===== src/rtl/apb_pkg.sv =====
// Shared definitions for the APB slave front-end: FSM state encoding,
// wait-counter width and a constant-friendly clog2.
package apb_pkg;

   typedef enum logic [1:0] {
      ST_IDLE = 2'd0,
      ST_WAIT = 2'd1,
      ST_RESP = 2'd2
   } apb_state_e;

   localparam int CNT_W = 8;

   function automatic int clog2(input int value);
      int r;
      r = 0;
      while ((1 << r) < value) begin
         r = r + 1;
      end
      return r;
   endfunction

endpackage


===== src/rtl/apb_wait_counter.sv =====
// Wait-state down-counter: load, decrement to zero, synchronous clear.
module apb_wait_counter
   import apb_pkg::*;
(
   input  logic             clk,
   input  logic             rst_n,
   input  logic             load,
   input  logic [CNT_W-1:0] load_val,
   input  logic             dec,
   input  logic             clr,
   output logic             zero
);

   logic [CNT_W-1:0] cnt_q;
   logic [CNT_W-1:0] cnt_d;

   always_comb begin
      cnt_d = cnt_q;
      if (clr) begin
         cnt_d = '0;
      end else if (load) begin
         cnt_d = load_val;
      end else if (dec && (cnt_q != '0)) begin
         cnt_d = cnt_q - CNT_W'(1);
      end
   end

   always_ff @(posedge clk or negedge rst_n) begin
      if (!rst_n) begin
         cnt_q <= '0;
      end else begin
         cnt_q <= cnt_d;
      end
   end

   assign zero = (cnt_q == '0);

endmodule


===== src/rtl/apb_slave_if.sv =====
// APB4 slave front-end for the timer register bank: programmable wait states,
// byte-masked writes, registered read data and PSLVERR on illegal addresses.
module apb_slave_if
   import apb_pkg::*;
#(
   parameter int ADDR_W      = 12,
   parameter int DATA_W      = 32,
   parameter int NUM_REGS    = 16,
   parameter int WAIT_CYCLES = 0
) (
   input  logic                       clk,
   input  logic                       rst_n,
   input  logic                       psel,
   input  logic                       penable,
   input  logic                       pwrite,
   input  logic [ADDR_W-1:0]          paddr,
   input  logic [DATA_W-1:0]          pwdata,
   input  logic [DATA_W/8-1:0]        pstrb,
   output logic [DATA_W-1:0]          prdata,
   output logic                       pready,
   output logic                       pslverr,
   output logic                       wr_en,
   output logic                       rd_en,
   output logic [clog2(NUM_REGS)-1:0] reg_idx,
   output logic [DATA_W-1:0]          reg_wdata,
   output logic [DATA_W-1:0]          reg_wmask,
   input  logic [DATA_W-1:0]          reg_rdata
);

   localparam int BYTES = DATA_W / 8;
   localparam int OFF_W = clog2(BYTES);
   localparam int IDX_W = clog2(NUM_REGS);
   localparam int LIMIT = NUM_REGS * BYTES;
   localparam bit NO_WAIT = (WAIT_CYCLES == 0);
   // The first access cycle already counts as one wait cycle, so load W-1.
   localparam logic [CNT_W-1:0] LOAD_VAL = NO_WAIT ? '0 : CNT_W'(WAIT_CYCLES - 1);

   apb_state_e state_q, state_d;
   logic err_q, err_d;
   logic pready_q, pready_d;
   logic pslverr_q, pslverr_d;
   logic [DATA_W-1:0] prdata_q, prdata_d;

   logic access, err_c, err_sel, fire;
   logic cnt_load, cnt_dec, cnt_clr, cnt_zero;

   always_comb begin
      reg_idx   = IDX_W'(paddr >> OFF_W);
      reg_wdata = pwdata;
      reg_wmask = '0;
      for (int b = 0; b < BYTES; b++) begin
         reg_wmask[b*8 +: 8] = {8{pstrb[b]}};
      end
      err_c  = ((paddr & ADDR_W'(BYTES - 1)) != '0) || (paddr >= ADDR_W'(LIMIT));
      access = psel & penable & rst_n;
   end

   apb_wait_counter u_cnt (
      .clk      (clk),
      .rst_n    (rst_n),
      .load     (cnt_load),
      .load_val (LOAD_VAL),
      .dec      (cnt_dec),
      .clr      (cnt_clr),
      .zero     (cnt_zero)
   );

   always_ff @(posedge clk or negedge rst_n) begin
      if (!rst_n) begin
         state_q   <= ST_IDLE;
         err_q     <= 1'b0;
         pready_q  <= 1'b0;
         pslverr_q <= 1'b0;
         prdata_q  <= '0;
      end else begin
         state_q   <= state_d;
         err_q     <= err_d;
         pready_q  <= pready_d;
         pslverr_q <= pslverr_d;
         prdata_q  <= prdata_d;
      end
   end

   always_comb begin
      state_d = state_q;
      case (state_q)
         ST_IDLE: if (access) state_d = NO_WAIT ? ST_RESP : ST_WAIT;
         ST_WAIT: begin
            if (!psel)         state_d = ST_IDLE;
            else if (cnt_zero) state_d = ST_RESP;
         end
         ST_RESP: state_d = ST_IDLE;
         default: state_d = ST_IDLE;
      endcase
   end

   // The zero-wait case strobes straight out of IDLE using the live decode.
   always_comb begin
      cnt_load = (state_q == ST_IDLE) & access & ~NO_WAIT;
      cnt_dec  = (state_q == ST_WAIT) & psel & ~cnt_zero;
      cnt_clr  = (state_q == ST_WAIT) & ~psel;
      fire     = ((state_q == ST_IDLE) & access & NO_WAIT) |
                 ((state_q == ST_WAIT) & access & cnt_zero);
      err_sel  = (state_q == ST_IDLE) ? err_c : err_q;
      err_d    = ((state_q == ST_IDLE) & access) ? err_c : err_q;
      wr_en    = fire & pwrite & ~err_sel;
      rd_en    = fire & ~pwrite & ~err_sel;
      pready_d  = fire;
      pslverr_d = fire & err_sel;
      prdata_d  = prdata_q;
      if (fire && !pwrite) begin
         prdata_d = err_sel ? '0 : reg_rdata;
      end
   end

   assign pready  = pready_q;
   assign pslverr = pslverr_q;
   assign prdata  = prdata_q;

endmodule


===== config.mk =====
export PLATFORM = ihp-sg13g2
export DESIGN_NAME = apb_slave_if
export DESIGN_NICKNAME = d
export VERILOG_FILES = /design/src/rtl/apb_pkg.sv /design/src/rtl/apb_wait_counter.sv /design/src/rtl/apb_slave_if.sv
export SDC_FILE = /design/constraint.sdc
export NUM_CORES = 1
export LEC_CHECK = 0
export BUFFER_PORTS_ARGS = -buffer_cell sg13g2_buf_2
export CAP_MARGIN = 20
export CORE_MARGIN = 20
export CORE_UTILIZATION = 40
export DETAILED_ROUTE_END_ITERATION = 12
export GPL_TIMING_DRIVEN = 1
export PLACE_DENSITY = 0.81
export SKIP_LAST_GASP = 1
export SLEW_MARGIN = 25
export SYNTH_ARGS = -nofsm -noshare
export SYNTH_HDL_FRONTEND = slang
export SYNTH_SLANG_ARGS = --single-unit

===== constraint.sdc =====
create_clock -name clk -period 1.2 [get_ports clk]
set_input_delay 0.24 -clock clk [delete_from_list [all_inputs] [get_ports clk]]
set_output_delay 0.24 -clock clk [all_outputs]
set_load 0.03 [all_outputs]

==> reports/results.txt, run 1 <==
vias per cell: 5.24
XOR/XNOR Fraction of Synth Area: 0%
via count: 1377
RePlAce Congestion: 0.520
Combinational Power Share: 6.0%
I/O pins: 189
worst-case clock skew: 3.36 ps
Chip Width: 134 microns
Seq/Total Area, Yosys: 48.6%
Hold Path Class: in2reg
HPWL after DPL: 6180 microns
P_int: 1.94 mW
pin count of the biggest net entering global routing: 9
max cap viols: 0
share of cells above drive strength 1: 40.7%
Die Span Y: 134 microns
post-route cell area: 0.00405 sq mm
CP startpoint: state_q[1]
minimum clock period: 1120 ps
DRT iter0 DRCs: 36
final hold slack: 268 ps
Critical Path Source Type: flop
drc violations: 0
TAP cells: 0
post-synthesis compound-gate area fraction: 0%
mux cell area share after synthesis: 16.6%
drt first pass iters: 4
port buffer count: 80
Fillers: 509
simple-gate portion of the synthesized area: 11.6%
VDD IR max: 0.00404 V
Clock Latency Late Sink: 220 ps
Die ar.: 0.0179 sq mm
H-tree levels: 3
clock-pin slew on the worst setup and hold paths: 40 ps
first-pass GRT wire length: 10600 microns
Gate Count Post-Synth: 222
register area: 0.00171 sq mm
Post-Syn Nets: 307
Clock Sinks: 35
Crit path required time: 960 ps
Max Buffers Root-to-Sink: 2
root buffer cell: buf_4
Synth-to-Final Area Change: 14.8%
CP endpoint kind: output pin
total grt overflow: 0
synth warn: 1
Post-Syn Area: 0.00353 sq mm
Wirelength per Cell: 27.6 microns
crit share post-route: 93.5%
Worst EP arrival: 880 ps
Core ar.: 0.00849 sq mm
Least-Margin Pin Slew: 218 ps
P_sw: 334 uW
Area after DPL: 0.00387 sq mm
clock network fraction of design power: 24.4%
Antenna Cells: 0
Syn Area/Cell: 15.9 sq um
# Post-CTS Setup Buffers: 0
reg-to-reg startpoint: state_q[1]
CTS tree: done
Yosys top cell area share: 48.6%
Nets: 345
antenna violations before repair: 0
worst relative slew slack: 91.3%
synthesized flop and latch total: 35
Routed Antenna Nets: 0
vias in the first global route: 1501
row count: 24
final core occ: 47.7%
Initial Utilization: 41.5%
leading area contributor after synthesis: dfrbpq_1
CP Max Fanout: 3
outcome: complete, no violations
Setup-failing EPs final: 0
Net Sw Frac: 14.7%
commonest non-fill, non-tap cell in the layout: buf_2
final hold vios: 0
Worst Hold Launch: penable
Seq pwr share: 69.6%
number of max-fanout violations in the final report: 0
cts bufs inserted: 9
power per cell area: 562 mW/mm^2
area occupied by multi-input gates: 998 sq um
commonest cells after routing, fill and taps aside: buf_2 (83), inv_1 (38), dfrbpq_1 (35)
total routed wirelength: 7250 microns
Pleak: 300 nW
main combinational cell family by area after synthesis: buffers and inverters
overall global routing resource usage: 5.62%
Netlist cell types: 16
Final Max Slew Viols: 0
CP Class: reg2out
RSZ-0062 raised after global routing: yes
dominant cells by area after synthesis: dfrbpq_1 (49%), mux2_1 (15%), buf_1 (14%)
FMAX: 891 MHz
[registers in the layout, indices dropped and copies added (netlist names)]
signal,count
prdata,32
pready,1
pslverr,1
state_q,1
[power groups by stage]
stage               Combinational [mW]  Sequential (mW)  Clock, mW
global route                     0.149             1.58      0.613
CTS                              0.137             1.58      0.568
floorplan                        0.205             1.61          0
global placement                 0.135             1.60          0
finish                           0.136             1.58      0.555
detailed placement               0.137             1.60          0
[cells in the mapped netlist (all sizes together)]
cell,count
or4,2
inv,34
nor2,2
or2,1
dfrbpq,35
buf,79
nand2b,1
nor3,33
mux2,32
and3,1
and2,1
nand2,1
[cells by family after synthesis]
kind of cell / after synthesis
AND/OR/NAND/NOR: 42
flip-flops: 35
buffers and inverters: 113
multiplexers: 32
[stage by stage]
step	cells	total power, mW	setup slack (ps)	TNS, ps
final	263	2.27	77.9	0
after global routing	263	2.34	-7.88	-7.88
after CTS	263	2.29	12.1	0
after detailed placement	249	1.74	-39.6	-113
after global placement	249	1.74	15.1	0
after floorplan	222	1.81	95.0	0
[area by class of cell]
| cell class | instances | area share [%] |
|---|---|---|
| flip-flops and latches | 35 | 42.4 |
| multi-input cells | 74 | 24.7 |
| repair buffers | 106 | 24.5 |
| inverters | 34 | 4.62 |
| clock buffers | 9 | 3.23 |
| clock inverters | 5 | 0.672 |
[worst max-delay path, cell delays in order, from the launching register on]
cell,delay [ps]
dfrbpq_1,170
nand2b_2,100
or2_2,150
inv_2,30
and3_1,120
buf_8,90
[layer usage]
layer | track usage, % | wire length, microns | vias to the layer above
Metal1 | - | - | 746
Metal2 | 14.3 | 4070 | 605
Metal3 | 8.69 | 3120 | 26
Metal4 | 0.294 | 68 | 0
Metal5 | 0 | 0 | -
[final timing paths]
path                         endpoint  slack (ps)  depth (start not counted)
max                             wr_en          80                          5
min                        state_q[1]         270                          4
max reg2reg                 prdata[8]         220                          5
min reg2reg                 prdata[1]         320                          1
max in group asynchronous  prdata[13]         360                          4
min in group asynchronous  prdata[31]         350                          2
[repair_timing]
action | 4_1_cts | 5_1_grt
setup endpoints to repair | 0 | 2
gates resized for setup | 0 | 4
hold buffers | 0 | 0
(Power assumes the default switching activity.)
==> inputs of run 2 (changes only) <==
Settings changed: PLACE_DENSITY 0.81 to 0.8.
==> run 2 against run 1 <==
Against the previous run:
- sequential share of layout area rose by 0.46 points
- cell count did not move
- non-clock buffer count did not move
==> reports/results.txt, run 2 (synthesis results as in run 1) <==
outcome: complete, no violations
vias per cell: 5.39
area occupied by multi-input gates: 994 sq um
row count: 24
Nets: 345
Worst EP arrival: 930 ps
clock-pin slew on the worst setup and hold paths: 40 ps
CP Max Fanout: 3
Chip Width: 134 microns
Crit path required time: 960 ps
CTS tree: done
I/O pins: 189
RSZ-0062 raised after global routing: yes
crit share post-route: 97.4%
Final Max Slew Viols: 0
Pleak: 300 nW
setup tns final: 0 ps
Hold Path Class: in2reg
worst-case clock skew: 5.02 ps
first-pass GRT wire length: 11100 microns
drc violations: 0
total grt overflow: 0
RePlAce Congestion: 0.562
Area after DPL: 0.00381 sq mm
HPWL after DPL: 6020 microns
DRT iter0 DRCs: 61
Least-Margin Pin Slew: 243 ps
via count: 1418
power per cell area: 574 mW/mm^2
minimum clock period: 1170 ps
share of cells above drive strength 1: 38.4%
port buffer count: 80
Initial Utilization: 41.5%
cts bufs inserted: 9
CP Class: in2out
TAP cells: 0
commonest non-fill, non-tap cell in the layout: buf_2
Core ar.: 0.00849 sq mm
worst relative slew slack: 90.3%
root buffer cell: buf_4
register area: 0.00171 sq mm
drt first pass iters: 4
final hold vios: 0
Die Span Y: 134 microns
pin count of the biggest net entering global routing: 9
Clock Sinks: 35
number of max-fanout violations in the final report: 0
total routed wirelength: 7440 microns
Antenna Cells: 0
FMAX: 856 MHz
post-route cell area: 0.00400 sq mm
Max Buffers Root-to-Sink: 2
Wirelength per Cell: 28.3 microns
max cap viols: 0
Synth-to-Final Area Change: 13.5%
overall global routing resource usage: 5.83%
Routed Antenna Nets: 0
antenna violations before repair: 0
Setup-failing EPs final: 0
Fillers: 521
VDD IR max: 0.00597 V
Critical Path Source Type: input pin
CP endpoint kind: output pin
CTS Hold Buffers Added: 0
Clock Latency Late Sink: 230 ps
commonest cells after routing, fill and taps aside: buf_2 (82), inv_1 (38), dfrbpq_1 (35)
Die ar.: 0.0179 sq mm
H-tree levels: 3
vias in the first global route: 1573
Largest register FFs: 32
## run 2: critical path, stage by stage
cell and delay [ps]:
buf_2 60, or4_1 230, nor2_1 130, and3_1 180, buf_8 90
## run 2: where the power goes
group	switching, mW	internal [mW]
registers	0.00162	1.58
logic	0.0662	0.0679
clock network	0.293	0.287
## run 2: cell type report
| type | instances | area share (%) |
|---|---|---|
| Timing Repair Buffer | 106 | 23.7 |
| Sequential cell | 35 | 42.8 |
| Clock inverter | 5 | 0.680 |
| Inverter | 34 | 4.67 |
| Clock buffer | 9 | 3.26 |
| Multi-Input combinational cell | 74 | 24.8 |
## run 2: final timing paths
path	startpoint	end	slack, ps	cells after the start
worst max-delay path	paddr[9]	wr_en	30	5
worst min-delay path	reg_rdata[20]	prdata[20]	260	4
worst max register to register	state_q[1]	prdata[29]	200	5
worst min register to register	prdata[26]	prdata[26]	320	1
max in group asynchronous	rst_n	prdata[17]	480	3
min in group asynchronous	rst_n	prdata[15]	410	2
## run 2: routing by layer
layer   wire, microns  vias up  part of all wire, %  global-route usage [%]
Metal1              -      740                    -                       -
Metal2           3780      635                   51                    14.2
Metal3           3520       43                   47                    9.17
Metal4            126        0                  1.7                   0.669
Metal5              0        -                    0                       0
## run 2: repair_timing
item | in CTS | in global routing
endpoints found under the setup margin | 0 | 1
resized for setup | 0 | 3
setup buffers | 0 | 3
## run 2: stage by stage
step	total power, mW	std cells	worst slack [ps]	util [%]	hold slack (ps)
3_3_place_gp	1.73	246	4.58	44.9	307
4_1_cts	2.30	260	7.54	46.7	249
3_5_place_dp	1.74	246	-41.4	44.9	310
5_1_grt	2.35	263	-16.7	47.2	264
2_1_floorplan	1.81	222	95.0	-	337
6_report	2.30	263	31.2	47.2	264
==> inputs of run 3 (changes only) <==
Settings changed: ABC_AREA set to 1, CORE_UTILIZATION 40 to 39.
==> run 3 against run 2 <==
Against the previous run:
- wire length decreased by 2.1%
- final area decreased by 3.5%
- sequential share of layout area increased by 2.9 points
- highest routed layer is now Metal5
- largest cell class unchanged
- via count increased by 3.1%
- largest power group unchanged
- critical path type is now reg2out
- sequential power increased by 9%
- first-iteration DRC count increased by 8.2%
==> reports/results.txt, run 3 <==
Pleak: 279 nW
Critical Path Source Type: flop
via count: 1462
first-pass GRT wire length: 10600 microns
Least-Margin Pin Slew: 225 ps
critical path depth: 7
CP endpoint kind: output pin
CTS tree: done
row count: 23
number of max-fanout violations in the final report: 0
Metal3 Wirelength: 3060 microns
Primary FF master, synth: dfrbpq_1
I/O pins: 189
Yosys top cell area share: 53.2%
Core ar.: 0.00797 sq mm
max cap viols: 0
RePlAce Congestion: 0.522
cts bufs inserted: 9
cell with the most instances after synthesis: buf_1
Bufs and invs on worst path: 4
worst hold path depth: 3
Clock Sinks: 36
Worst EP arrival: 960 ps
minimum clock period: 1200 ps
Post-Syn Nets: 314
Max Buffers Root-to-Sink: 2
H-tree levels: 3
Synth-to-Final Area Change: 16.6%
RSZ-0062 raised after global routing: yes
setup tns final: 0 ps
pin count of the biggest net entering global routing: 9
final hold vios: 0
CP Cell Sequence: inv_2 > nand4_1 > buf_2 > nor2_2 > inv_4 > a21oi_2 > buf_8
Hold Path Class: in2reg
worst relative slew slack: 91.0%
crit share post-route: 99.7%
dominant cells by area after synthesis: dfrbpq_1 (53%), buf_1 (16%), nand2_1 (15%)
Crit path required time: 960 ps
vias in the first global route: 1522
Initial Utilization: 41.6%
DP Cell Count: 256
commonest cells after routing, fill and taps aside: buf_2 (88), nand2_1 (67), dfrbpq_1 (35)
Metal2 Routed Length: 4080 microns
Metal4 WL: 142 microns
final core occ: 48.5%
overall global routing resource usage: 5.69%
Chip Width: 132 microns
FMAX: 836 MHz
critical-path cell with the highest stage delay: dfrbpq_2
Setup-failing EPs final: 0
Nets: 356
Seq/Total Area, Yosys: 53.2%
drt first pass iters: 4
Post-Syn Area: 0.00331 sq mm
synth warn: 1
TAP cells: 0
CTS Hold Buffers Added: 0
root buffer cell: buf_4
VDD IR max: 0.00597 V
Die Span Y: 132 microns
Gate Count Post-Synth: 229
antenna violations before repair: 0
total routed wirelength: 7280 microns
vias per cell: 5.36
CP Class: reg2out
Largest register FFs: 32
Netlist cell types: 15
leading area contributor after synthesis: dfrbpq_1
total grt overflow: 0
port buffer count: 80
most frequent cells after synthesis: buf_1 (71), nand2_1 (68), dfrbpq_1 (36)
CP Max Fanout: 2
Wirelength per Cell: 26.7 microns
HPWL after DPL: 5980 microns
Routed Antenna Nets: 0
power per cell area: 649 mW/mm^2
drc violations: 0
Antenna Cells: 0
CP delay by family, top: buffers and inverters
Crit path largest cell delay: 190 ps
commonest non-fill, non-tap cell in the layout: buf_2
R2R depth: 9
Die ar.: 0.0175 sq mm
Final Max Slew Viols: 0
synthesized flop and latch total: 36
clock-pin slew on the worst setup and hold paths: 40 ps
share of cells above drive strength 1: 39.9%
Syn Area/Cell: 14.5 sq um
Clock Latency Late Sink: 220 ps
outcome: complete, no violations
worst-case clock skew: 3.92 ps
final hold slack: 181 ps
DRT iter0 DRCs: 66
Final Non-Filler Cells: 273
[run 3: routing by layer]
metal / GRT usage, % / share of wire, %
Metal3: 8.64 / 42
Metal5: 0 / 0.041
Metal4: 0.296 / 1.9
Metal2: 14.6 / 56
[run 3: what timing repair did]
item,CTS,global route
gates resized for setup,5,5
setup buffers,4,1
endpoints found under the hold margin,0,0
endpoints found under the setup margin,2,24
pin swaps,1,1
[run 3: cells by family (layout without fill, tap and decap cells)]
logic type             count (synthesis)  in the layout  synth area share (%)
AND/OR/NAND/NOR                      110            110                  26.3
flip-flops                            36             36                  53.2
AO/OA/AOI/OAI                          2              2                 0.657
buffers and inverters                 81            125                  19.8
[run 3: through the flow]
stage / setup slack [ps] / total power, mW / instance area (sq um)
after floorplan: -17.4 / 2.00 / 3330
after global placement: -9.97 / 1.97 / 3640
after detailed placement: -57.7 / 1.97 / 3640
after CTS: 0.774 / 2.52 / 3840
after global routing: -67.5 / 2.59 / 3860
final: 4.01 / 2.51 / 3860
[run 3: area by class of cell]
cell class,instances,area [sq um]
Clock buffer,9,131
Clock inverter,4,21.8
Fill cell,479,4110
Inverter,4,29.0
Multi-Input combinational cell,112,902
Sequential cell,36,1770
Timing Repair Buffer,108,1010
[run 3: final timing paths]
kind,start,end,slack [ps]
setup / recovery,state_q[1],rd_en,4
hold / removal,reg_rdata[24],prdata[24],180
setup reg to reg,state_q[1],prdata[27],90
hold reg to reg,prdata[0],prdata[0],290
max in group asynchronous,rst_n,prdata[15],320
min in group asynchronous,rst_n,prdata[12],420
[run 3: where the power goes]
group / internal, mW / total (mW) / switching [mW]
Combinational: 0.101 / 0.234 / 0.134
Sequential: 1.70 / 1.72 / 0.0183
Clock: 0.284 / 0.554 / 0.270
Total: 2.09 / 2.51 / 0.422
[run 3: worst register-to-register path: stages, from the launching register on]
cell and delay (ps):
dfrbpq_2 190, inv_2 30, nand4_1 110, buf_2 110
nor2_2 90, buf_1 120, buf_8 100, buf_4 110
nand3_1 90, nand2_1 50
